This run uses the ASAP7 PDK with modified .lib files. The gates' delay, capacitance and power values were changed, so the results differ from those of the original ASAP7. The other PDK files (.lef, .gds, wire RC) are unchanged.

[src/rtl/date_entry.sv]
// Keypad date setter: collects DDMMYYYY, validates it as a calendar date, pulses load.
// Optional macro DATE_ENTRY_BACKSPACE_EN adds an edge-detected backspace_key input.
module date_entry #(
    parameter int YEAR_MIN   = 0,
    parameter int YEAR_MAX   = 9999,
    parameter int RESET_YEAR = 2025
) (
    input  logic        clk,
    input  logic        reset_n,
    input  logic        digit_key,
    input  logic [3:0]  digit,
    input  logic        enter_key,
    input  logic        cancel_key,
`ifdef DATE_ENTRY_BACKSPACE_EN
    input  logic        backspace_key,
`endif
    output logic        load,
    output logic [5:0]  load_day,
    output logic [3:0]  load_month,
    output logic [15:0] load_year,
    output logic [31:0] entry_bcd,
    output logic [3:0]  count,
    output logic [2:0]  err_code,
    output logic        busy
);

    localparam logic [2:0] IDLE    = 3'd0;
    localparam logic [2:0] COLLECT = 3'd1;
    localparam logic [2:0] CHECK   = 3'd2;
    localparam logic [2:0] LOAD    = 3'd3;
    localparam logic [2:0] ERROR   = 3'd4;

    logic [2:0]      state;
    logic [7:0][3:0] buf_q;   // index 7 holds the first entered digit
    logic            digit_prev, enter_prev, cancel_prev;
    logic            cancel_ev, enter_ev, digit_ev;
    logic [2:0]      wr_idx;

`ifdef DATE_ENTRY_BACKSPACE_EN
    logic            bs_prev, bs_ev;
    logic [2:0]      bs_idx;
    assign bs_ev  = backspace_key & ~bs_prev & ~cancel_ev;
    assign bs_idx = 3'(4'd8 - count);
    assign enter_ev = enter_key & ~enter_prev & ~cancel_ev & ~bs_ev;
    assign digit_ev = digit_key & ~digit_prev & (digit <= 4'd9)
                    & ~cancel_ev & ~bs_ev & ~enter_ev;
`else
    assign enter_ev = enter_key & ~enter_prev & ~cancel_ev;
    assign digit_ev = digit_key & ~digit_prev & (digit <= 4'd9)
                    & ~cancel_ev & ~enter_ev;
`endif
    assign cancel_ev = cancel_key & ~cancel_prev;
    assign wr_idx    = 3'(4'd7 - count);

    assign entry_bcd = buf_q;
    assign load      = (state == LOAD);
    assign busy      = (state == COLLECT) || (state == CHECK) || (state == LOAD);

    // BCD to binary, straight from the registered buffer
    logic [6:0]        day_bin, mon_bin;
    logic [15:0]       year_bin;
    logic signed [31:0] year_s;
    logic [1:0]        cent_lo;
    logic              leap;
    logic [4:0]        max_days;
    logic [2:0]        chk_err;

    always_comb begin
        day_bin  = 7'(buf_q[7]) * 7'd10 + 7'(buf_q[6]);
        mon_bin  = 7'(buf_q[5]) * 7'd10 + 7'(buf_q[4]);
        year_bin = 16'(buf_q[3]) * 16'd1000 + 16'(buf_q[2]) * 16'd100
                 + 16'(buf_q[1]) * 16'd10 + 16'(buf_q[0]);
        year_s   = $signed({16'b0, year_bin});
        // century mod 4: 10*c1 + c0 == 2*c1 + c0 (mod 4)
        cent_lo  = {buf_q[3][0], 1'b0} + buf_q[2][1:0];
        leap     = ((year_bin[1:0] == 2'b00) && !(buf_q[1] == 4'd0 && buf_q[0] == 4'd0))
                || ((buf_q[1] == 4'd0) && (buf_q[0] == 4'd0) && (cent_lo == 2'b00));
        case (mon_bin)
            7'd2:                       max_days = leap ? 5'd29 : 5'd28;
            7'd4, 7'd6, 7'd9, 7'd11:    max_days = 5'd30;
            default:                    max_days = 5'd31;
        endcase
        chk_err = 3'd0;
        if (mon_bin == 7'd0 || mon_bin > 7'd12)
            chk_err = 3'd2;
        else if (year_s < YEAR_MIN || year_s > YEAR_MAX)
            chk_err = 3'd3;
        else if (day_bin == 7'd0 || day_bin > 7'(max_days))
            chk_err = 3'd4;
    end

    always_ff @(posedge clk) begin
        if (!reset_n) begin
            state       <= IDLE;
            buf_q       <= '1;
            count       <= 4'd0;
            err_code    <= 3'd0;
            load_day    <= 6'd1;
            load_month  <= 4'd1;
            load_year   <= RESET_YEAR[15:0];
            digit_prev  <= 1'b0;
            enter_prev  <= 1'b0;
            cancel_prev <= 1'b0;
`ifdef DATE_ENTRY_BACKSPACE_EN
            bs_prev     <= 1'b0;
`endif
        end else begin
            digit_prev  <= digit_key;
            enter_prev  <= enter_key;
            cancel_prev <= cancel_key;
`ifdef DATE_ENTRY_BACKSPACE_EN
            bs_prev     <= backspace_key;
`endif
            case (state)
                IDLE: begin
                    if (cancel_ev) begin
                        buf_q    <= '1;
                        count    <= 4'd0;
                        err_code <= 3'd0;
                    end else if (digit_ev) begin
                        buf_q    <= {digit, 28'hFFF_FFFF};
                        count    <= 4'd1;
                        err_code <= 3'd0;
                        state    <= COLLECT;
                    end
                end
                COLLECT: begin
                    if (cancel_ev) begin
                        buf_q <= '1;
                        count <= 4'd0;
                        state <= IDLE;
                    end
`ifdef DATE_ENTRY_BACKSPACE_EN
                    else if (bs_ev) begin
                        buf_q[bs_idx] <= 4'hF;
                        count         <= count - 4'd1;
                        if (count == 4'd1) state <= IDLE;
                    end
`endif
                    else if (enter_ev) begin
                        if (count == 4'd8) begin
                            state <= CHECK;
                        end else begin
                            err_code <= 3'd1;
                            state    <= ERROR;
                        end
                    end else if (digit_ev && count < 4'd8) begin
                        buf_q[wr_idx] <= digit;
                        count         <= count + 4'd1;
                    end
                end
                CHECK: begin
                    if (chk_err == 3'd0) begin
                        load_day   <= day_bin[5:0];
                        load_month <= mon_bin[3:0];
                        load_year  <= year_bin;
                        state      <= LOAD;
                    end else begin
                        err_code <= chk_err;
                        state    <= ERROR;
                    end
                end
                LOAD: begin
                    buf_q <= '1;
                    count <= 4'd0;
                    state <= IDLE;
                end
                ERROR: begin
                    if (cancel_ev) begin
                        buf_q    <= '1;
                        count    <= 4'd0;
                        err_code <= 3'd0;
                        state    <= IDLE;
                    end else if (digit_ev) begin
                        buf_q    <= {digit, 28'hFFF_FFFF};
                        count    <= 4'd1;
                        err_code <= 3'd0;
                        state    <= COLLECT;
                    end
                end
                default: state <= IDLE;
            endcase
        end
    end

endmodule
[config.mk]
export PLATFORM = asap7
export DESIGN_NAME = date_entry
export DESIGN_NICKNAME = d
export VERILOG_FILES = /design/src/rtl/date_entry.sv
export SDC_FILE = /design/constraint.sdc
export NUM_CORES = 1
export LEC_CHECK = 0
export BUFFER_PORTS_ARGS = -buffer_cell BUFx2_ASAP7_75t_R
export CAP_MARGIN = 20
export CORE_ASPECT_RATIO = 1.25
export CORE_UTILIZATION = 55
export CORNER = TC
export DETAILED_ROUTE_END_ITERATION = 16
export PLACE_DENSITY = 0.78
export SLEW_MARGIN = 40
export SYNTH_ARGS = -nofsm -noshare
export SYNTH_HDL_FRONTEND = slang
export SYNTH_SLANG_ARGS = --single-unit
export TC_NLDM_LIB_FILES = /design/modified/asap7sc7p5t_AO_RVT_TT_nldm_211120.lib /design/modified/asap7sc7p5t_INVBUF_RVT_TT_nldm_220122.lib /design/modified/asap7sc7p5t_OA_RVT_TT_nldm_211120.lib /design/modified/asap7sc7p5t_SIMPLE_RVT_TT_nldm_211120.lib /design/modified/asap7sc7p5t_SEQ_RVT_TT_nldm_220123.lib
export TNS_END_PERCENT = 50
[constraint.sdc]
# times in ps, capacitances in fF
create_clock -name clk -period 1315 [get_ports clk]
set_input_delay 263 -clock clk [delete_from_list [all_inputs] [get_ports clk]]
set_output_delay 263 -clock clk [all_outputs]
set_load 0.5 [all_outputs]
[asap7_excerpts/config.mk]
# From asap7/config.mk (excerpt)
# A value set with ?= is a default, which the design's own settings replace.
export DONT_USE_CELLS          = *x1p*_ASAP7* *xp*_ASAP7*
export DONT_USE_CELLS          += SDF* ICG*
export IO_PLACER_H             ?= M4
export IO_PLACER_V             ?= M5
export MIN_ROUTING_LAYER       ?= M2
export MIN_CLK_ROUTING_LAYER   ?= M4
export MAX_ROUTING_LAYER       ?= M7
[asap7_excerpts/tech.lef]
# From asap7/lef/asap7_tech_1x_201209.lef (excerpt)
LAYER M1
  TYPE ROUTING ;
  DIRECTION VERTICAL ;
  PITCH 0.036 ;
  WIDTH 0.018 ;
END M1
LAYER M2
  TYPE ROUTING ;
  DIRECTION HORIZONTAL ;
  WIDTH 0.018 ;
  PITCH 0.045 0.036 ;
END M2
LAYER M3
  TYPE ROUTING ;
  DIRECTION VERTICAL ;
  PITCH 0.036 ;
  WIDTH 0.018 ;
END M3
LAYER M4
  TYPE ROUTING ;
  DIRECTION HORIZONTAL ;
  PITCH 0.048 ;
  WIDTH 0.024 ;
END M4
LAYER M5
  TYPE ROUTING ;
  DIRECTION VERTICAL ;
  PITCH 0.048 ;
  WIDTH 0.024 ;
END M5
LAYER M6
  TYPE ROUTING ;
  DIRECTION HORIZONTAL ;
  PITCH 0.064 ;
  WIDTH 0.032 ;
END M6
LAYER M7
  TYPE ROUTING ;
  DIRECTION VERTICAL ;
  PITCH 0.064 ;
  WIDTH 0.032 ;
  TYPE ROUTING ;
  DIRECTION VERTICAL ;
END M7
# From asap7/lef/asap7sc7p5t_28_R_1x_220121a.lef (excerpt)
SITE asap7sc7p5t
  CLASS CORE ;
  SIZE 0.054 BY 0.270 ;
END asap7sc7p5t
[asap7_excerpts/setRC.tcl]
# From asap7/setRC.tcl (excerpt)
# kohm/um and fF/um, for estimates until the routed wires are extracted.
set_layer_rc -layer M2 -resistance 4.62311E-02 -capacitance 1.84542E-01
set_layer_rc -layer M3 -resistance 3.63251E-02 -capacitance 1.53955E-01
set_layer_rc -layer M4 -resistance 2.03083E-02 -capacitance 1.89434E-01
set_layer_rc -layer M5 -resistance 1.93005E-02 -capacitance 1.71593E-01
set_layer_rc -layer M6 -resistance 1.18619E-02 -capacitance 1.76146E-01
set_layer_rc -layer M7 -resistance 1.25311E-02 -capacitance 1.47030E-01
set_wire_rc -signal -resistance 3.23151E-02 -capacitance 1.73323E-01
set_wire_rc -clock -resistance 5.13971E-02 -capacitance 1.44549E-01
[asap7_excerpts/modified/cells.lib]
/* modified .lib (not the original values) */
/* Excerpt of the modified library that the flow read. Cells: for some kinds of gate, the type with
   the most instances after synthesis of the first run. It also covers part of the worst setup path
   after synthesis of the first run. Some of that path's arcs have their delay table, with only the
   index points near the path's slews and loads. Of an arc's conditions, only those that set its
   delay on the path are kept. The other tables are samples, cut to their first index points. Units
   and nominal conditions, the same in each file, are given once. Everything else is left out. */
/* /design/modified/asap7sc7p5t_AO_RVT_TT_nldm_211120.lib (modified) */
library (asap7sc7p5t_AO_RVT_TT_nldm_211120) {
  delay_model : table_lookup;
  capacitive_load_unit (1,ff);
  leakage_power_unit : "1pW";
  time_unit : "1ps";
  voltage_unit : "1V";
  input_threshold_pct_fall : 50;
  input_threshold_pct_rise : 50;
  nom_voltage : 0.7;
  output_threshold_pct_fall : 50;
  output_threshold_pct_rise : 50;
  slew_lower_threshold_pct_fall : 10;
  slew_lower_threshold_pct_rise : 10;
  slew_upper_threshold_pct_fall : 90;
  slew_upper_threshold_pct_rise : 90;
  lu_table_template (delay_template_7x7_x1) {
    variable_1 : input_net_transition;
    variable_2 : total_output_net_capacitance;
  }
  cell (AO21x1_ASAP7_75t_R) {
    area : 0.08748;
    leakage_power () {
      value : 120.12;
    }
    pin (Y) {
      direction : output;
      function : "(A1 * A2) + (B)";
    }
    pin (A1) {
      direction : input;
      capacitance : 0.511543;
    }
    pin (A2) {
      direction : input;
      capacitance : 0.524418;
    }
    pin (B) {
      direction : input;
      capacitance : 0.525078;
    }
  }
  cell (AOI22x1_ASAP7_75t_R) {
    area : 0.1458;
    pin (Y) {
      direction : output;
      function : "(!A1 * !B1) + (!A1 * !B2) + (!A2 * !B1) + (!A2 * !B2)";
      timing () {
        related_pin : "B2";
        timing_sense : negative_unate;
        timing_type : combinational;
        when : "(!A1 * !A2 * B1)";
        cell_fall (delay_template_7x7_x1) {
          index_1 ("10, 20, 40");
          index_2 ("0.72, 1.44, 2.88");
          values ( \
            "6.01249, 7.19642, 9.47744", \
            "7.71249, 8.99019, 11.3252", \
            "10.0064, 11.716, 14.6306" \
          );
        }
      }
    }
    pin (A1) {
      direction : input;
      capacitance : 0.98555;
    }
    pin (A2) {
      direction : input;
      capacitance : 1.10903;
    }
    pin (B1) {
      direction : input;
      capacitance : 0.899259;
    }
    pin (B2) {
      direction : input;
      capacitance : 1.03164;
    }
  }
}
/* /design/modified/asap7sc7p5t_INVBUF_RVT_TT_nldm_220122.lib (modified) */
library (asap7sc7p5t_INVBUF_RVT_TT_nldm_211120) {
  lu_table_template (delay_template_7x7_x1) {
    variable_1 : input_net_transition;
    variable_2 : total_output_net_capacitance;
  }
  power_lut_template (power_template_7x7_x1) {
    variable_1 : input_transition_time;
    variable_2 : total_output_net_capacitance;
  }
  cell (BUFx2_ASAP7_75t_R) {
    area : 0.0729;
    leakage_power () {
      value : 80.4913;
    }
    pin (Y) {
      direction : output;
      function : "A";
      timing () {
        related_pin : "A";
        timing_sense : positive_unate;
        timing_type : combinational;
        cell_fall (delay_template_7x7_x1) {
          index_1 ("10, 20, 40");
          index_2 ("5.76, 11.52");
          values ( \
            "17.9475, 24.0451", \
            "20.1698, 26.3316", \
            "24.3846, 30.5067" \
          );
        }
      }
    }
    pin (A) {
      direction : input;
      capacitance : 0.641135;
    }
  }
  cell (INVx1_ASAP7_75t_R) {
    area : 0.04374;
    leakage_power () {
      value : 25.5794;
    }
    pin (Y) {
      direction : output;
      function : "!A";
      timing () {
        related_pin : "A";
        timing_sense : negative_unate;
        timing_type : combinational;
        cell_rise (delay_template_7x7_x1) {
          index_1 ("10, 20, 40");
          index_2 ("0.72, 1.44, 2.88, 5.76");
          values ( \
            "4.69765, 6.27259, 9.34897, 15.5185", \
            "6.26033, 8.24504, 11.4289, 17.5271", \
            "8.47255, 11.1772, 15.2475, 21.5794" \
          );
        }
      }
      internal_power () {
        related_pin : "A";
        rise_power (power_template_7x7_x1) {
          index_1 ("5, 10, 20");
          index_2 ("0.72, 1.44, 2.88");
          values ( \
            "0.0923978, 0.0948153, 0.0964486", \
            "0.0883401, 0.0906209, 0.0913193", \
            "0.0869174, 0.0883591, 0.0912251" \
          );
        }
      }
    }
    pin (A) {
      direction : input;
      capacitance : 0.607529;
    }
  }
}
/* /design/modified/asap7sc7p5t_OA_RVT_TT_nldm_211120.lib (modified) */
library (asap7sc7p5t_OA_RVT_TT_nldm_211120) {
  lu_table_template (delay_template_7x7_x1) {
    variable_1 : input_net_transition;
    variable_2 : total_output_net_capacitance;
  }
  power_lut_template (power_template_7x7_x1) {
    variable_1 : input_transition_time;
    variable_2 : total_output_net_capacitance;
  }
  cell (OA211x2_ASAP7_75t_R) {
    area : 0.11664;
    leakage_power () {
      value : 155.277;
    }
    pin (Y) {
      direction : output;
      function : "(A1 * B * C) + (A2 * B * C)";
      internal_power () {
        related_pin : "C";
        when : "(!A1 * A2 * B)";
        rise_power (power_template_7x7_x1) {
          index_1 ("5, 10");
          index_2 ("1.44, 2.88");
          values ( \
            "0.151434, 0.156409", \
            "0.149848, 0.154934" \
          );
        }
      }
    }
    pin (A1) {
      direction : input;
      capacitance : 0.429521;
    }
    pin (A2) {
      direction : input;
      capacitance : 0.454879;
    }
    pin (B) {
      direction : input;
      capacitance : 0.346555;
    }
    pin (C) {
      direction : input;
      capacitance : 0.35592;
    }
  }
  cell (OA21x2_ASAP7_75t_R) {
    area : 0.10206;
    pin (Y) {
      direction : output;
      function : "(A1 * B) + (A2 * B)";
      timing () {
        related_pin : "B";
        timing_sense : positive_unate;
        timing_type : combinational;
        when : "(A1 * !A2)";
        cell_fall (delay_template_7x7_x1) {
          index_1 ("10, 20, 40");
          index_2 ("1.44, 2.88, 5.76");
          values ( \
            "10.1035, 11.7153, 14.4978", \
            "12.0461, 13.6579, 16.4512", \
            "15.333, 17.0062, 19.8489" \
          );
        }
      }
    }
    pin (A1) {
      direction : input;
      capacitance : 0.488122;
    }
    pin (A2) {
      direction : input;
      capacitance : 0.514704;
    }
    pin (B) {
      direction : input;
      capacitance : 0.503936;
    }
  }
}
/* /design/modified/asap7sc7p5t_SIMPLE_RVT_TT_nldm_211120.lib (modified) */
library (asap7sc7p5t_SIMPLE_RVT_TT_nldm_211120) {
  lu_table_template (delay_template_7x7_x1) {
    variable_1 : input_net_transition;
    variable_2 : total_output_net_capacitance;
  }
  cell (AND2x2_ASAP7_75t_R) {
    area : 0.08748;
    pin (Y) {
      direction : output;
      function : "(A * B)";
      timing () {
        related_pin : "A";
        timing_sense : positive_unate;
        timing_type : combinational;
        cell_rise (delay_template_7x7_x1) {
          index_1 ("10, 20");
          index_2 ("1.44, 2.88");
          values ( \
            "11.8815, 13.9376", \
            "13.2102, 15.2628" \
          );
        }
      }
    }
    pin (A) {
      direction : input;
      capacitance : 0.541325;
    }
    pin (B) {
      direction : input;
      capacitance : 0.589481;
    }
  }
  cell (AND3x1_ASAP7_75t_R) {
    area : 0.08748;
    leakage_power () {
      value : 79.6004;
    }
    pin (Y) {
      direction : output;
      function : "(A * B * C)";
    }
    pin (A) {
      direction : input;
      capacitance : 0.660526;
    }
    pin (B) {
      direction : input;
      capacitance : 0.619377;
    }
    pin (C) {
      direction : input;
      capacitance : 0.618565;
    }
  }
  cell (FAx1_ASAP7_75t_R) {
    area : 0.20412;
    leakage_power () {
      value : 133.679;
    }
    pin (CON) {
      direction : output;
      function : "(!A * !B) + (!A * !CI) + (!B * !CI)";
    }
    pin (SN) {
      direction : output;
      function : "(A * B * !CI) + (A * !B * CI) + (!A * B * CI) + (!A * !B * !CI)";
      timing () {
        related_pin : "A";
        timing_sense : positive_unate;
        timing_type : combinational;
        when : "(B * !CI)";
        cell_fall (delay_template_7x7_x1) {
          index_1 ("5, 10, 20");
          index_2 ("2.88, 5.76");
          values ( \
            "42.2903, 71.3243", \
            "43.1973, 72.2601", \
            "44.7695, 73.8477" \
          );
        }
      }
    }
    pin (A) {
      direction : input;
      capacitance : 2.00966;
    }
    pin (B) {
      direction : input;
      capacitance : 2.19638;
    }
    pin (CI) {
      direction : input;
      capacitance : 1.64391;
    }
  }
  cell (NAND2x1_ASAP7_75t_R) {
    area : 0.08748;
    leakage_power () {
      value : 62.9525;
    }
    pin (Y) {
      direction : output;
      function : "(!A) + (!B)";
      timing () {
        related_pin : "A";
        timing_sense : negative_unate;
        timing_type : combinational;
        cell_rise (delay_template_7x7_x1) {
          index_1 ("5, 10, 20");
          index_2 ("0.72, 1.44");
          values ( \
            "7.47151, 9.60574", \
            "8.7066, 10.9109", \
            "11.3405, 13.5032" \
          );
        }
      }
    }
    pin (A) {
      direction : input;
      capacitance : 0.891165;
    }
    pin (B) {
      direction : input;
      capacitance : 0.891298;
    }
  }
  cell (NOR2x1_ASAP7_75t_R) {
    area : 0.08748;
    leakage_power () {
      value : 85.3453;
    }
    pin (Y) {
      direction : output;
      function : "(!A * !B)";
      timing () {
        related_pin : "A";
        timing_sense : negative_unate;
        timing_type : combinational;
        cell_rise (delay_template_7x7_x1) {
          index_1 ("5, 10");
          index_2 ("0.72, 1.44, 2.88");
          values ( \
            "6.64724, 8.65669, 12.6153", \
            "7.72415, 9.74946, 13.7287" \
          );
        }
      }
    }
    pin (A) {
      direction : input;
      capacitance : 0.981333;
    }
    pin (B) {
      direction : input;
      capacitance : 0.996836;
    }
  }
  cell (OR3x1_ASAP7_75t_R) {
    area : 0.08748;
    leakage_power () {
      value : 67.1748;
    }
    pin (Y) {
      direction : output;
      function : "(A) + (B) + (C)";
    }
    pin (A) {
      direction : input;
      capacitance : 0.751216;
    }
    pin (B) {
      direction : input;
      capacitance : 0.702389;
    }
    pin (C) {
      direction : input;
      capacitance : 0.702752;
    }
  }
  cell (OR5x2_ASAP7_75t_R) {
    area : 0.13122;
    pin (Y) {
      direction : output;
      function : "(A) + (B) + (C) + (D) + (E)";
      timing () {
        related_pin : "C";
        timing_sense : positive_unate;
        timing_type : combinational;
        cell_fall (delay_template_7x7_x1) {
          index_1 ("5, 10, 20");
          index_2 ("1.44, 2.88, 5.76");
          values ( \
            "51.125, 56.1137, 63.9295", \
            "52.2236, 57.2215, 65.0145", \
            "54.2011, 59.1875, 66.9937" \
          );
        }
      }
    }
    pin (A) {
      direction : input;
      capacitance : 0.656723;
    }
    pin (B) {
      direction : input;
      capacitance : 0.596237;
    }
    pin (C) {
      direction : input;
      capacitance : 0.593895;
    }
    pin (D) {
      direction : input;
      capacitance : 0.595823;
    }
    pin (E) {
      direction : input;
      capacitance : 0.642865;
    }
  }
  cell (TIELOx1_ASAP7_75t_R) {
    area : 0.04374;
    leakage_power () {
      value : 1.24169;
    }
    pin (L) {
      direction : output;
      function : "0";
    }
  }
  cell (XNOR2x2_ASAP7_75t_R) {
    area : 0.16038;
    leakage_power () {
      value : 229.441;
    }
    pin (Y) {
      direction : output;
      function : "(A * B) + (!A * !B)";
      timing () {
        related_pin : "B";
        timing_sense : negative_unate;
        timing_type : combinational;
        when : "!A";
        cell_fall (delay_template_7x7_x1) {
          index_1 ("5, 10, 20");
          index_2 ("1.44, 2.88");
          values ( \
            "27.6449, 30.6049", \
            "28.8466, 31.7792", \
            "30.9729, 33.9252" \
          );
        }
      }
    }
    pin (A) {
      direction : input;
      capacitance : 1.02129;
    }
    pin (B) {
      direction : input;
      capacitance : 0.987365;
    }
  }
}
/* /design/modified/asap7sc7p5t_SEQ_RVT_TT_nldm_220123.lib (modified) */
library (asap7sc7p5t_SEQ_RVT_TT_nldm_220123) {
  lu_table_template (delay_template_7x7) {
    variable_1 : input_net_transition;
    variable_2 : total_output_net_capacitance;
  }
  power_lut_template (passive_power_template_7x1) {
    variable_1 : input_transition_time;
  }
  cell (DFFHQNx1_ASAP7_75t_R) {
    area : 0.2916;
    leakage_power () {
      value : 215.953;
    }
    pin (QN) {
      direction : output;
      function : "IQN";
      timing () {
        related_pin : "CLK";
        timing_sense : non_unate;
        timing_type : rising_edge;
        cell_fall (delay_template_7x7) {
          index_1 ("5, 10, 20");
          index_2 ("2.88, 5.76");
          values ( \
            "50.6926, 61.3792", \
            "52.1875, 62.8744", \
            "55.0007, 65.6903" \
          );
        }
      }
    }
    pin (CLK) {
      direction : input;
      capacitance : 0.569683;
      internal_power () {
        when : "(!D * !QN)";
        fall_power (passive_power_template_7x1) {
          index_1 ("5, 10, 20");
          values ( \
            "0.482023, 0.47914, 0.474185" \
          );
        }
      }
    }
    pin (D) {
      direction : input;
      capacitance : 0.670586;
    }
    ff (IQN,IQNN) {
      clocked_on : "CLK";
      next_state : "!D";
    }
  }
}
The following results are with the modified .lib, not the original.
After elaboration in Yosys (flattened, before gate mapping)
Cells that the tools add are included.
W data, S select, Z words.
{ "op_classes": {"n_eq_ne": 19, "multipliers": 5, "n_reduce_logical": 27, "magnitude_cmp": 7, "add_sub_neg": 8, "n_bitwise": 12, "muxes": 35} }
{ "op_table": {"columns": ["cell", "count"], "rows": [
  ["$mux W32", 5],
  ["$pmux W32 S3", 1],
  ["$mux W3", 16],
  ["$bwmux W32", 1],
  ["$mux W4", 6],
  ["$add A15 B8 Y16", 1],
  ["$add A16 B4 Y16", 1],
  ["$gt A16 B14 Y1 const B", 1],
  ["$add A14 B11 Y15", 1],
  ["$add A7 B4 Y7", 2],
  ["$eq A7 B3 Y1 const B", 2],
  ["$eq A7 B4 Y1 const B", 2],
  ["$logic_not A7 Y1", 2],
  ["$demux W4 S3", 1],
  ["$mul A4 B3 Y6 const B", 2],
  ["$pmux W3 S4", 1],
  ["$pmux W4 S3", 1],
  ["$mul A4 B7 Y11 const B", 1],
  ["$ne A2 B2 Y1 const B", 5],
  ["$mul A4 B5 Y9 const B", 1],
  ["$pmux W3 S3", 1],
  ["$logic_not A4 Y1", 2],
  ["$and A1 B1 Y1", 7],
  ["$eq A7 B2 Y1 const B", 1],
  ["31 further kinds", 49]
]} }
{ "totals": {"register_bits": 71, "in_bits": 9} }

Longest topological paths before layout
Gate-level depths: netlist of the first run.
{ "depth": {"depth_word": 17, "mapped_depth": 22, "mapped_depth_nobuf": 19} }

Worst setup path before layout of the first run
No wires, ideal clock.
{ "synth_timing": {"path_type": "register -> register", "start": "register buf_q (netlist bit entry_bcd[12])", "end": "register load_year[3]", "t_required_ps": 1309.5, "stages_incl_launch_ff": 19, "setup_ps": 5.5, "synth_period_minus_slack_ps": 490.2, "arrival_ps": 484.7, "path_slack_ps": 824.8, "cell_sequence": "DFFHQNx1 -> BUFx2 -> INVx1 -> AND2x2 -> XNOR2x2 -> FAx1 -> INVx1 -> FAx1 -> OR2x2 -> OR4x1 -> OA21x2 -> AND2x2 -> AO31x2 -> AOI211x1 -> OR4x1 -> AOI22x1 -> OR5x2 -> AND3x1 -> OR3x1"} }
{ "synth_via": {"elab_chain_len": 13} }
{ "synth_rtl": {"columns": ["item", "line", "rtl"], "rows": [
  ["from (decl)", "34", "logic [7:0][3:0] buf_q;"],
  ["from (signal assigned)", "121", "buf_q <= {digit, 28'hFFF_FFFF};"],
  ["from (signal, indexed assignment)", "148", "buf_q[wr_idx] <= digit;"],
  ["from (signal assigned)", "175", "buf_q <= {digit, 28'hFFF_FFFF};"],
  ["parallel branches: the longest is 13 deep, another holds $add A15 B8 Y16", null, null],
  ["to (signal assigned)", "100", "load_year <= RESET_YEAR[15:0];"],
  ["to (signal assigned)", "156", "load_year <= year_bin;"],
  ["to (decl)", "20", "output logic [15:0] load_year,"]
]} }
Several ways; the timed one is not identified.
A chain may end at the register's enable or synchronous reset.

Worst setup path after layout of the first run
{ "layout_timing": {"start": "register buf_q (netlist bit entry_bcd[12])", "end": "register load_day[4]"} }
{ "layout_via": {"elab_chain_len": 13} }
{ "layout_rtl": {"columns": ["item", "line", "rtl"], "rows": [
  ["parallel branches: the longest is 9 deep, another holds $add A15 B8 Y16", null, null],
  ["$mux W3 *", "86", "else if (year_s < YEAR_MIN || year_s > YEAR_MAX)"],
  ["$mux W3 *", "84", "if (mon_bin == 7'd0 || mon_bin > 7'd12)"],
  ["$logic_not A3 Y1 *", "153", "if (chk_err == 3'd0) begin"],
  ["$reduce_and A2 Y1 (no line) *", null, null],
  ["to (signal assigned)", "154", "load_day <= day_bin[5:0];"],
  ["to (decl)", "18", "output logic [5:0] load_day,"]
]} }
Every way passes the cells marked *.

Use of the excerpt's cells after synthesis of the first run
{ "synth_cell_usage": {"columns": ["lib_cell", "count", "total_area_um2"], "rows": [
  ["INVx1", 118, 5.161],
  ["DFFHQNx1", 70, 20.412],
  ["NAND2x1", 48, 4.199],
  ["AO21x1", 46, 4.024],
  ["BUFx2", 45, 3.280],
  ["OA211x2", 42, 4.899],
  ["OR3x1", 40, 3.499],
  ["AND3x1", 27, 2.362],
  ["AND2x2", 24, 2.100],
  ["XNOR2x2", 20, 3.208],
  ["NOR2x1", 18, 1.575],
  ["OA21x2", 16, 1.633],
  ["FAx1", 14, 2.858],
  ["AOI22x1", 1, 0.146],
  ["OR5x2", 1, 0.131],
  ["TIELOx1", 1, 0.044],
  ["types not in the excerpt (30)", 146, 17.933],
  ["total", 677, 77.464]
]} }

Slew, load and delay along the worst setup path after synthesis of the first run
No wires, ideal clock.
{ "synth_launch": {"path_type": "register -> register", "launch_clock_arrival_ps": 0.0} }
{ "synth_arcs": {"columns": ["lib_cell", "arc", "edges", "input_slew_ps", "load_fF", "cell_delay_ps", "t_out_ps"], "rows": [
  ["DFFHQNx1", "CLK->QN", "rise->fall", 0.0, 3.92, 53.0, 53.0],
  ["BUFx2", "A->Y", "fall->fall", 35.7, 7.01, 24.8, 77.8],
  ["INVx1", "A->Y", "fall->rise", 17.7, 2.68, 10.5, 88.4],
  ["AND2x2", "A->Y", "rise->rise", 14.6, 0.99, 11.9, 100.2],
  ["XNOR2x2", "B->Y", "rise->fall", 5.8, 2.01, 29.0, 129.2],
  ["FAx1", "A->SN", "fall->fall", 11.3, 3.31, 47.7, 176.9],
  ["INVx1", "A->Y", "fall->rise", 37.9, 2.20, 13.0, 189.9],
  ["FAx1", "B->SN", "rise->fall", 15.3, 3.03, 45.0, 234.9],
  ["OR2x2", "B->Y", "fall->fall", 35.3, 1.94, 31.8, 266.7],
  ["OR4x1", "D->Y", "fall->fall", 12.9, 0.50, 35.5, 302.2],
  ["OA21x2", "B->Y", "fall->fall", 12.2, 1.84, 11.0, 313.1],
  ["AND2x2", "B->Y", "fall->fall", 6.9, 1.44, 11.2, 324.3],
  ["AO31x2", "B->Y", "fall->fall", 6.0, 0.83, 10.3, 334.6],
  ["AOI211x1", "A2->Y", "fall->rise", 4.1, 3.84, 17.2, 351.8],
  ["OR4x1", "C->Y", "rise->rise", 31.8, 1.02, 22.5, 374.2],
  ["AOI22x1", "B2->Y", "rise->fall", 12.5, 2.08, 8.7, 382.9],
  ["OR5x2", "C->Y", "fall->fall", 12.2, 4.79, 62.8, 445.7],
  ["AND3x1", "B->Y", "fall->fall", 31.3, 0.70, 12.9, 458.6],
  ["OR3x1", "B->Y", "fall->fall", 5.0, 0.67, 26.1, 484.7]
]} }
{ "synth_capture": {"arrival_ps": 484.7, "t_required_ps": 1309.5, "path_slack_ps": 824.8} }

The following results are with the modified .lib, not the original.
==> results of run 1 <==
sequential cells by signal, summed over array words and instances (netlist names), 3 cells and up:
name	count
load_day	6
entry_bcd	32
err_code	3
load_month	4
state	3
load_year	15
count	4
how the worst max path moves through the flow:
stage                  startpoint             to  slack (ps)
global placement    entry_bcd[12]   load_year[1]         784
CTS                 entry_bcd[12]  load_month[2]         764
floorplan           entry_bcd[12]   load_year[3]         825
detailed placement  entry_bcd[12]   load_year[1]         767
finish              entry_bcd[12]    load_day[4]         757
global route        entry_bcd[12]  load_month[2]         739
worst max-delay path, stage by stage, from the launching register on:
cell and delay [ps]:
DFFHQNx1 83, INVx1 22, AND2x2 14, XNOR2x2 29
FAx1 51, INVx1 16, FAx1 49, OR2x2 33
OR4x1 17, OA21x2 13, AND2x2 12, AO31x2 12
AOI211x1 20, OR4x1 43, AOI22x1 12, OA31x2 44
NOR2x1 46, OA211x2 25
final cells by class:
type                            instances  area, µm²
Fill cell                             728      53.61
Timing Repair Buffer                   75      5.482
Inverter                              120      5.336
Sequential cell                        70      20.41
Clock inverter                          7     0.6998
Tie cell                                1    0.04374
Clock buffer                            9     0.9185
Tap cell                               96      2.799
Multi-Input combinational cell        436      47.87
layer usage:
metal / global-route usage [%] / part of all wire [%] / vias up / wire [µm]
M7: 0 / 0 / - / 0
M6: 0 / 0 / 0 / 0
M5: 2.251 / 2.7 / 0 / 41
M4: 2.652 / 7.9 / 48 / 119
M3: 20.59 / 52 / 299 / 794
M2: 20.70 / 37 / 3139 / 559
M1: - / - / 2285 / -
power by group through the flow:
stage	Combinational (mW)	Clock, mW	Sequential (mW)
global placement	0.0132	0	0.0569
CTS	0.0134	0.0420	0.0551
detailed placement	0.0133	0	0.0569
finish	0.0134	0.0417	0.0551
global route	0.0140	0.0439	0.0551
floorplan	0.0123	0	0.0565
placed cells by master (no fill, tap or decap), types with 5 or more instances in the layout:
master,netlist,final
OR2x2,25,25
AND2x2,24,24
OR3x1,40,40
AND3x1,27,27
OR4x1,9,9
BUFx2,45,74
NOR2x1,18,18
OAI21x1,24,24
AO21x1,46,46
AO32x1,5,5
AND4x1,14,14
XOR2x2,12,12
AOI21x1,7,7
NAND2x1,48,48
OA21x2,16,16
OA211x2,42,42
AOI211x1,7,7
FAx1,14,14
BUFx4,0,9
XNOR2x2,20,20
DFFHQNx1,70,70
INVx1,118,119
logic make-up after synthesis:
logic type	after synthesis	share of synthesized area, %
simple gates	223	26.52
buf+inv	170	11.80
fa+ha+maj	18	4.367
compound gates	159	23.38
other cells	1	0.05647
flops	70	26.35
xor+xnor	36	7.529
==> summary.md, run 1 <==
| Metric | Value |
|---|---|
| Post-layout utilization of the core | `approximately 61%` |
| Worst r2r dst | `load_day[4]` |
| Worst vdd ir | `~0.85 mV` |
| Syn avg cell area | `roughly 0.11 µm²` |
| Post-cts resize count | `0` |
| Worst Max-Slew Pin Slew | `~110 ps` |
| DR iter-0 viols | `155` |
| Post-Place Setup Slack | `roughly 770 ps` |
| Final count of pins violating max slew | `0` |
| Clock H-tree levels | `3` |
| Die area | `between 150 and 200 µm²` |
| Min-Delay Endpoint | `load_day[5]` |
| Setup ws final | `756.8 ps` |
| Max_cap viols | `0` |
| Synthesized area | `between 70 and 80 µm²` |
| Global route overflow | `0` |
| Register share of total power | `roughly 50%` |
| RR Startpoint | `entry_bcd[12]` |
| DRT Wirelength | `~1.5 mm` |
| 1st-pass router iterations | `4` |
| Worst setup SP type | `flop` |
| Non-Filler Instances | `between 800 and 900` |
| Placed Cells incl. Taps | `approximately 800` |
| CP max FO | `33` |
| Die Span Y | `15.27 µm` |
| Yosys cell types | `46` |
| Max_slew headroom | `around two thirds` |
| Largest net degree at the start of global routing | `34` |
| Placed Area | `between 80 and 90 µm²` |
| Seq cells post-synth | `70` |
| # port buffers | `74` |
| Leakage | `72.07 nW` |
| Final Critical Period | `between 500 and 600 ps` |
| Vias in the first global route | `5316` |
| Area Overhead vs Synth | `7.867%` |
| Clk buf depth | `2` |
| Final setup fails | `0` |
| Final nets | `roughly 740` |
| CTS Hold Bufs | `0` |
| Critical Path End Type | `flop` |
| Worst hold path stage count | `2` |
| Wire per inst | `~1.9 µm` |
| Logic gate share of total power | `12.2%` |
| Post-DR vias/cell | `7.090` |
| Clk root buf | `BUFx4` |
| Num CTS Buffers | `9` |
| Fraction of layout instances using a drive strength above 1 | `34.40%` |
| Fin. Hold Viols | `0` |
| Core Footprint | `137.2 µm²` |
| Gate Count Post-Synth | `between 600 and 700` |
| Clock Skew | `about 3.4 ps` |
| Clk slew on worst S/H paths | `~19 ps` |
| Total negative setup slack | `0 ps` |
| Worst hold start | `load_day[5]` |
| Worst Hold Slack | `42.40 ps` |
| Via count | `5771` |
| Final instance area | `83.56 µm²` |
| CP arrival | `just under 600 ps` |
| GP Congestion | `0.5638` |
| Clock sink count | `70` |
| Site Rows | `between 40 and 50` |
| Switching portion of total power | `about a third` |
| Power Total | `0.1102 mW` |
| Detailed placement HPWL | `about 1.2 mm` |
| Synth Warn # | `1` |
| Synth Flop Type | `DFFHQNx1` |
| Hold/Removal Path Class | `flop to flop` |
| Top cells by count, synth | `INVx1 (118), DFFHQNx1 (70), NAND2x1 (48)` |
| Worst skew pair latency | `between 40 and 50 ps` |
| Fmax | `1792 MHz` |
| Number of diodes | `0` |
| Critical path type | `flop to flop` |
| Top Ports | `76` |
| Total track usage | `under 10%` |
| Routed Antenna Nets | `0` |
| Initial Util | `a little under three fifths` |
| RSZ-0062 raised after global routing | `false` |
| First-pass GRT wire length | `around 2.5 mm` |
| P per Cell Area | `around 1300 nW/µm²` |
| R2R depth | `17` |
| Count leader, synth | `INVx1` |
| Register-to-register setup slack | `between 700 and 800 ps` |
| P_int | `just over 0.07 mW` |
| Psw | `~0.038 mW` |
| Cell taking the most area after synthesis | `DFFHQNx1` |
| Status | `finished, final reports clean` |
| Sequential element share of the synthesized area | `26.35%` |
| Required time of the critical path | `roughly 1400 ps` |
| Synth top area share | `26.35%` |
| Syn_nets | `700` |
| Die Wd | `12.61 µm` |
| Postcts setup bufs | `0` |
| Final worst path period share | `a little over two fifths` |
| DRC viols | `0` |
| Most area-consuming cells after synthesis | `DFFHQNx1 (26%), INVx1 (6.7%), OA211x2 (6.3%)` |
| CTS tree | `built` |
| Ys async rst share | `0%` |
| Clock share of power | `a little under two fifths` |
(Power assumes the default switching activity.)
==> inputs of run 2 (changes only) <==
--- a/config.mk
+++ b/config.mk
@@ -5,13 +5,14 @@
 export SDC_FILE = /design/constraint.sdc
 export NUM_CORES = 1
 export LEC_CHECK = 0
+export ABC_AREA = 1
 export BUFFER_PORTS_ARGS = -buffer_cell BUFx2_ASAP7_75t_R
 export CAP_MARGIN = 20
 export CORE_ASPECT_RATIO = 1.25
-export CORE_UTILIZATION = 55
+export CORE_UTILIZATION = 54
 export CORNER = TC
 export DETAILED_ROUTE_END_ITERATION = 16
-export PLACE_DENSITY = 0.78
+export PLACE_DENSITY = 0.79
 export SLEW_MARGIN = 40
 export SYNTH_ARGS = -nofsm -noshare
 export SYNTH_HDL_FRONTEND = slang
==> constraint.sdc (replaced) <==
# times in ps, capacitances in fF
create_clock -name clk -period 506 [get_ports clk]
set_input_delay 101.2 -clock clk [delete_from_list [all_inputs] [get_ports clk]]
set_output_delay 101.2 -clock clk [all_outputs]
set_load 0.5 [all_outputs]
The following results are with the modified .lib, not the original.
==> summary.md, run 2 <==
| Metric | Value |
|---|---|
| Psw | `0.1101 mW (+190%)` |
| Clk buf depth | `2 (unchanged)` |
| Max_slew headroom | `56.71% (-9.3 points)` |
| Yosys cell types | `42 (-8.7%)` |
| Die area | `198.9 µm² (+3.3%)` |
| Clk root buf | `BUFx4` |
| Synth top area share | `25.84% (-0.51 points)` |
| Final nets | `780 (+6.0%)` |
| Top Ports | `76 (unchanged)` |
| Clock Skew | `3.737 ps (+0.3220 ps)` |
| Max reg flops | `32 (unchanged)` |
| Max_cap viols | `0 (unchanged)` |
| Register share of total power | `47.0% (-3.0 points)` |
| Fmax | `2401 MHz (+34%)` |
| Worst setup SP type | `flop` |
| Routed Antenna Nets | `0 (unchanged)` |
| GP Congestion | `0.5782 (+2.6%)` |
| Site Rows | `49 (+2.1%)` |
| Fraction of layout instances using a drive strength above 1 | `27.56% (-6.8 points)` |
| Via count | `5691 (-1.4%)` |
| Switching portion of total power | `36.28% (+1.7 points)` |
| Required time of the critical path | `537 ps (-815 ps)` |
| CTS tree | `built` |
| Die Span Y | `15.52 µm (+1.7%)` |
| Area Overhead vs Synth | `10.02%` |
| 1st-pass router iterations | `4 (unchanged)` |
| Cell taking the most area after synthesis | `DFFHQNx1` |
| Critical path, cell by cell | `XOR2x2, NAND2x1, XOR2x2, FAx1, XOR2x2, XOR2x2, INVx1, OAI21x1, OAI21x1, OAI21x1, AOI21x1, OR2x6, AND3x4, INVx5, OAI21x1, NOR2x2` |
| Final Critical Period | `416.6 ps (-141.6 ps)` |
| Total track usage | `9.326% (-0.24 points)` |
| CP bufs+invs | `2 (unchanged)` |
| Ys async rst share | `0% (unchanged)` |
| Critical path type | `flop to flop` |
| Final instance area | `86.91 µm² (+4.0%)` |
| Detailed placement HPWL | `1.245 mm (+1.6%)` |
| Seq cells post-synth | `70 (unchanged)` |
| Critical path startpoint | `entry_bcd[9]` |
| CP arrival | `447 ps (-148 ps)` |
| Syn_nets | `720 (+2.9%)` |
| Placed Cells incl. Taps | `844 (+5.8%)` |
| Total negative setup slack | `0 ps (unchanged)` |
| First-pass GRT wire length | `2.466 mm (+0.49%)` |
| Clock share of power | `36.1% (-1.7 points)` |
| P_int | `0.1933 mW (+170%)` |
| Gate Count Post-Synth | `697 (+3.0%)` |
| Initial Util | `55.56% (-0.91 points)` |
| Num CTS Buffers | `9 (unchanged)` |
| # port buffers | `74 (unchanged)` |
| Max stage delay on crit path | `86 ps (+3 ps)` |
| Fin. Hold Viols | `0 (unchanged)` |
| Slowest CP cell | `DFFHQNx1` |
| Post-DR vias/cell | `6.617 (-6.7%)` |
| Vias in the first global route | `5436 (+2.3%)` |
| Hold/Removal Path Class | `flop to flop` |
| DRT Wirelength | `1.505 mm (-0.66%)` |
| DR iter-0 viols | `75 (-52%)` |
| Clock sink count | `70 (unchanged)` |
| Worst Hold Slack | `43.74 ps (+1.343 ps)` |
| Number of diodes | `0 (unchanged)` |
| Postcts setup bufs | `0 (unchanged)` |
| Core Footprint | `142.2 µm² (+3.6%)` |
| Count leader, synth | `INVx1` |
| Critical Path End Type | `flop` |
| Filler cell count | `783 (+7.6%)` |
| Worst vdd ir | `2.053 mV (+140%)` |
| Worst hold start | `load_year[7]` |
| Placed Area | `84.91 µm² (+3.6%)` |
| Global route overflow | `0 (unchanged)` |
| Die Wd | `12.82 µm (+1.6%)` |
| Commonest non-fill, non-tap cell in the layout | `INVx1` |
| Sequential element share of the synthesized area | `25.84% (-0.51 points)` |
| Post-cts resize count | `0 (unchanged)` |
| Worst Max-Slew Pin Slew | `138.5 ps (+29.88 ps)` |
| Non-Filler Instances | `860 (+5.7%)` |
| Most area-consuming cells after synthesis | `DFFHQNx1 (26%), OAI21x1 (9.0%), INVx1 (8.7%)` |
| Syn avg cell area | `0.1133 µm² (-0.95%)` |
| Clk slew on worst S/H paths | `18 ps (about the same)` |
| Synthesized area | `78.99 µm² (+2.0%)` |
| Top delay family on crit path | `XOR/XNOR gates` |
| Most frequent cells in the layout | `INVx1 (158), BUFx2 (74), DFFHQNx1 (70)` |
| P per Cell Area | `3492 nW/µm² (+160%)` |
| Final worst path period share | `82.32% (+40 points)` |
| CP max FO | `36 (+9.1%)` |
| Worst skew pair latency | `41 ps (about the same)` |
| Largest net degree at the start of global routing | `38 (+12%)` |
| Logic gate share of total power | `16.8% (+4.6 points)` |
| Final count of pins violating max slew | `0 (unchanged)` |
| Clock H-tree levels | `3 (unchanged)` |
| Top cells by count, synth | `INVx1 (158), DFFHQNx1 (70), OAI21x1 (61)` |
| Final setup fails | `0 (unchanged)` |
| DRC viols | `0 (unchanged)` |
| RSZ-0062 raised after global routing | `false` |
| RR Startpoint | `entry_bcd[9]` |
| CTS Hold Bufs | `0 (unchanged)` |
| Synth Warn # | `1 (unchanged)` |
| Wire per inst | `1.750 µm (-6.0%)` |
| Leakage | `74.66 nW (+3.6%)` |
| Status | `finished, final reports clean` |
| Synth Flop Type | `DFFHQNx1` |
[run 2: cell families (layout without fill, tap and decap cells)]
logic type	count (synthesis)	count (layout)	synth area share, %
simple gates	184	184	22.57
compound gates	209	209	29.68
xor+xnor	28	28	5.703
fa+ha+maj	16	16	3.950
other cells	1	1	0.05537
flops	70	70	25.84
buf+inv	189	254	12.20
[run 2: area by class of cell]
type | count | area (µm²) | share of cell area, %
timing repair buffer | 74 | 5.395 | 6.207
clock inverter | 7 | 1.079 | 1.241
clock buffer | 9 | 0.9185 | 1.057
multi-input combinational | 437 | 48.90 | 56.27
tap | 98 | 2.858 | 3.288
inverter | 164 | 7.305 | 8.405
sequential | 70 | 20.41 | 23.49
tie | 1 | 0.04374 | 0.05033
[run 2: stage by stage]
| stage | utilization (%) | power [mW] | setup WS (ps) |
|---|---|---|---|
| floorplan | - | 0.1921 | 135.6 |
| global placement | 59.73 | 0.1976 | 99.61 |
| detailed placement | 59.73 | 0.1984 | 91.11 |
| CTS | 61.13 | 0.3042 | 92.57 |
| global route | 61.13 | 0.3119 | 75.60 |
| finish | 61.13 | 0.3035 | 89.44 |
[run 2: worst paths after layout]
kind         depth (start not counted)  slack, ps           end
max                                 16         89   load_day[3]
min                                  3         44  load_year[7]
max reg2reg                         16         89   load_day[3]
min reg2reg                          3         44  load_year[7]
[run 2: metal layers]
metal | global-route usage [%] | wire [µm] | share of wire [%]
M2 | 19.27 | 528 | 35
M3 | 20.59 | 807 | 54
M4 | 2.548 | 117 | 7.8
M5 | 2.474 | 51 | 3.4
M6 | 0 | 0 | 0
M7 | 0 | 0 | 0
[run 2: power by group through the flow]
stage | registers [mW] | logic, mW | clock network (mW)
2_1_floorplan | 0.147 | 0.0449 | 0
3_3_place_gp | 0.148 | 0.0500 | 0
3_5_place_dp | 0.148 | 0.0507 | 0
4_1_cts | 0.143 | 0.0508 | 0.110
5_1_grt | 0.143 | 0.0532 | 0.116
6_report | 0.143 | 0.0510 | 0.110
[run 2: tightest hold or removal path, stage by stage (launching register included)]
cell	delay, ps
DFFHQNx1	42
INVx1	6
AOI21x1	6
OAI21x1	3
==> inputs of run 3 (changes only) <==
==> constraint.sdc (replaced) <==
# times in ps, capacitances in fF
create_clock -name clk -period 345 [get_ports clk]
set_input_delay 69 -clock clk [delete_from_list [all_inputs] [get_ports clk]]
set_output_delay 69 -clock clk [all_outputs]
set_load 0.5 [all_outputs]
The following results are with the modified .lib, not the original.
==> summary.md, run 3 (synthesized netlist as in run 2, its figures left out) <==
| Metric | Value |
|---|---|
| Status | `complete, but fails checks` |
| Failing checks | `setup timing` |
| P per Cell Area | `4994 nW/µm² (+43%)` |
| Worst setup SP type | `flop` |
| Total negative setup slack | `-38.39 ps (-38.39 ps)` |
| Fin. Hold Viols | `0 (unchanged)` |
| Required time of the critical path | `376 ps (-160 ps)` |
| Clk slew on worst S/H paths | `20 ps (+2 ps)` |
| Top Ports | `76 (unchanged)` |
| Die area | `198.9 µm² (unchanged)` |
| Slowest CP cell | `DFFHQNx1` |
| Setup ws final | `-4.076 ps (-93.51 ps)` |
| Clk root buf | `BUFx4` |
| Die Span Y | `15.52 µm (unchanged)` |
| Clk buf depth | `2 (unchanged)` |
| Core Footprint | `142.2 µm² (unchanged)` |
| Die Wd | `12.82 µm (unchanged)` |
| # port buffers | `74 (unchanged)` |
| Crit path top cell by count | `OAI21x1` |
| Commonest non-fill, non-tap cell in the layout | `INVx1` |
| Power Total | `0.4550 mW (+50%)` |
| Routed Antenna Nets | `0 (unchanged)` |
| Fraction of layout instances using a drive strength above 1 | `32.58% (+5.0 points)` |
| Num CTS Buffers | `9 (unchanged)` |
| Site Rows | `49 (unchanged)` |
| Final Critical Period | `349.1 ps (-67.49 ps)` |
| Detailed placement HPWL | `1.268 mm (+1.8%)` |
| Critical path type | `flop to flop` |
| Worst Hold Slack | `33.99 ps (-9.751 ps)` |
| Hold/Removal Path Class | `primary input to flop` |
| Max stage delay on crit path | `50 ps (-36 ps)` |
| Clock H-tree levels | `3 (unchanged)` |
| Max_cap viols | `0 (unchanged)` |
| Clock Skew | `4.068 ps (+0.3309 ps)` |
| Via count | `5841 (+2.6%)` |
| Critical Path End Type | `flop` |
| First-pass GRT wire length | `2.513 mm (+1.9%)` |
| CP max FO | `5 (-86%)` |
| Max_slew headroom | `64.68% (+8.0 points)` |
| Placed Cells incl. Taps | `877 (+3.9%)` |
| CP bufs+invs | `3 (+1)` |
| Largest net degree at the start of global routing | `37 (-2.6%)` |
| DRT Wirelength | `1.526 mm (+1.4%)` |
| Most frequent cells in the layout | `INVx1 (156), BUFx2 (74), DFFHQNx1 (70)` |
| Non-Filler Instances | `896 (+4.2%)` |
| Final nets | `816 (+4.6%)` |
| CTS tree | `built` |
| Worst Max-Slew Pin Slew | `113.0 ps (-25.50 ps)` |
| Worst skew pair latency | `42 ps (about the same)` |
| Final worst path period share | `101.2% (+19 points)` |
| Initial Util | `55.56% (unchanged)` |
| Critical path, cell by cell | `XOR2x2, XOR2x2, FAx1, XNOR2x2, FAx1, INVx1, FAx1, XOR2x2, INVx2, AND3x1, OAI21x1, OAI21x1, AOI21x1, OAI21x1, OAI21x1, OAI21x1, AND3x4, BUFx6f, NOR2x2, NOR2x2` |
| Total track usage | `9.496% (+0.17 points)` |
| Area Overhead vs Synth | `15.34%` |
| RSZ-0062 raised after global routing | `true` |
| Number of diodes | `0 (unchanged)` |
| Clock sink count | `70 (unchanged)` |
| Vias in the first global route | `5663 (+4.2%)` |
| GP Congestion | `0.5646 (-2.4%)` |
| CP arrival | `380 ps (-67 ps)` |
| Wire per inst | `1.703 µm (-2.7%)` |
| Final setup fails | `14 (+14)` |
| DRC viols | `0 (unchanged)` |
| Leakage | `80.80 nW (+8.2%)` |
| Top delay family on crit path | `XOR/XNOR gates` |
| Fmax | `2865 MHz (+19%)` |
| Global route overflow | `0 (unchanged)` |
| 1st-pass router iterations | `4 (unchanged)` |
| DR iter-0 viols | `113 (+51%)` |
| Final count of pins violating max slew | `0 (unchanged)` |
| Max reg flops | `32 (unchanged)` |
| Worst vdd ir | `2.415 mV (+18%)` |
| Post-DR vias/cell | `6.519 (-1.5%)` |
## run 3: cell types whose count changed in the layout (fill, tap and decap cells not counted), moves of 2 or more
cell and change:
BUFx3 +34, NOR2x1 -10, NOR2x2 +10, INVx1 -2, INVx5 -2, INVx6 +2
## run 3: cell type report
cell class	count	area, µm²
Clock inverter	7	1.166
Tie cell	1	0.04374
Fill cell	749	51.06
Inverter	164	7.377
Timing Repair Buffer	110	8.777
Tap cell	98	2.858
Sequential cell	70	20.41
Clock buffer	9	0.9185
Multi-Input combinational cell	437	49.56
## run 3: worst register-to-register path: stages (launching register included)
cell and delay [ps]:
DFFHQNx1 50, XOR2x2 31, XOR2x2 23, FAx1 31
XNOR2x2 35, FAx1 11, INVx1 9, FAx1 19
XOR2x2 26, INVx2 4, AND3x1 14, OAI21x1 6
OAI21x1 4, AOI21x1 5, OAI21x1 4, OAI21x1 6
OAI21x1 9, AND3x4 22, BUFx6f 16, NOR2x2 8
NOR2x2 7
## run 3: repair_timing
| action | 4_1_cts | 5_1_grt |
|---|---|---|
| setup endpoints to repair | 20 | 31 |
| setup buffers | 1 | 2 |
| pin swaps | 10 | 0 |
| hold buffers | 0 | 0 |
| gates resized for setup | 14 | 1 |
## run 3: final timing paths
| check | startpoint | end | slack, ps | cells after the start |
|---|---|---|---|---|
| setup reg to reg | entry_bcd[5] | load_day[3] | -4 | 20 |
| setup / recovery | entry_bcd[5] | load_day[3] | -4 | 20 |
| hold / removal | cancel_key | cancel_prev | 34 | 2 |
| hold reg to reg | load_year[7] | load_year[7] | 44 | 3 |
## run 3: per-stage QoR
| step | utilization (%) | worst slack, ps | area [µm²] |
|---|---|---|---|
| final | 64.09 | -4.076 | 91.11 |
| after global routing | 64.09 | -14.75 | 91.11 |
| after CTS | 63.92 | -3.818 | 90.88 |
| after detailed placement | 61.87 | -6.154 | 87.96 |
| after global placement | 61.87 | -0.2671 | 87.96 |
| after floorplan | - | -20.23 | 79.07 |
## run 3: layer usage
| metal | up-vias | GRT usage, % | routed length [µm] |
|---|---|---|---|
| M1 | 2395 | - | - |
| M2 | 3129 | 19.46 | 526 |
| M3 | 255 | 21.19 | 838 |
| M4 | 62 | 2.026 | 107 |
| M5 | 0 | 2.960 | 54 |
| M6 | 0 | 0 | 0 |
| M7 | - | 0 | 0 |
## run 3: power by group
part           leakage [nW]  internal, mW  switching [mW]
clock network          1.14        0.0505           0.119
registers              14.2         0.205         0.00413
logic                  65.5        0.0308          0.0454
total                  80.8         0.286           0.169
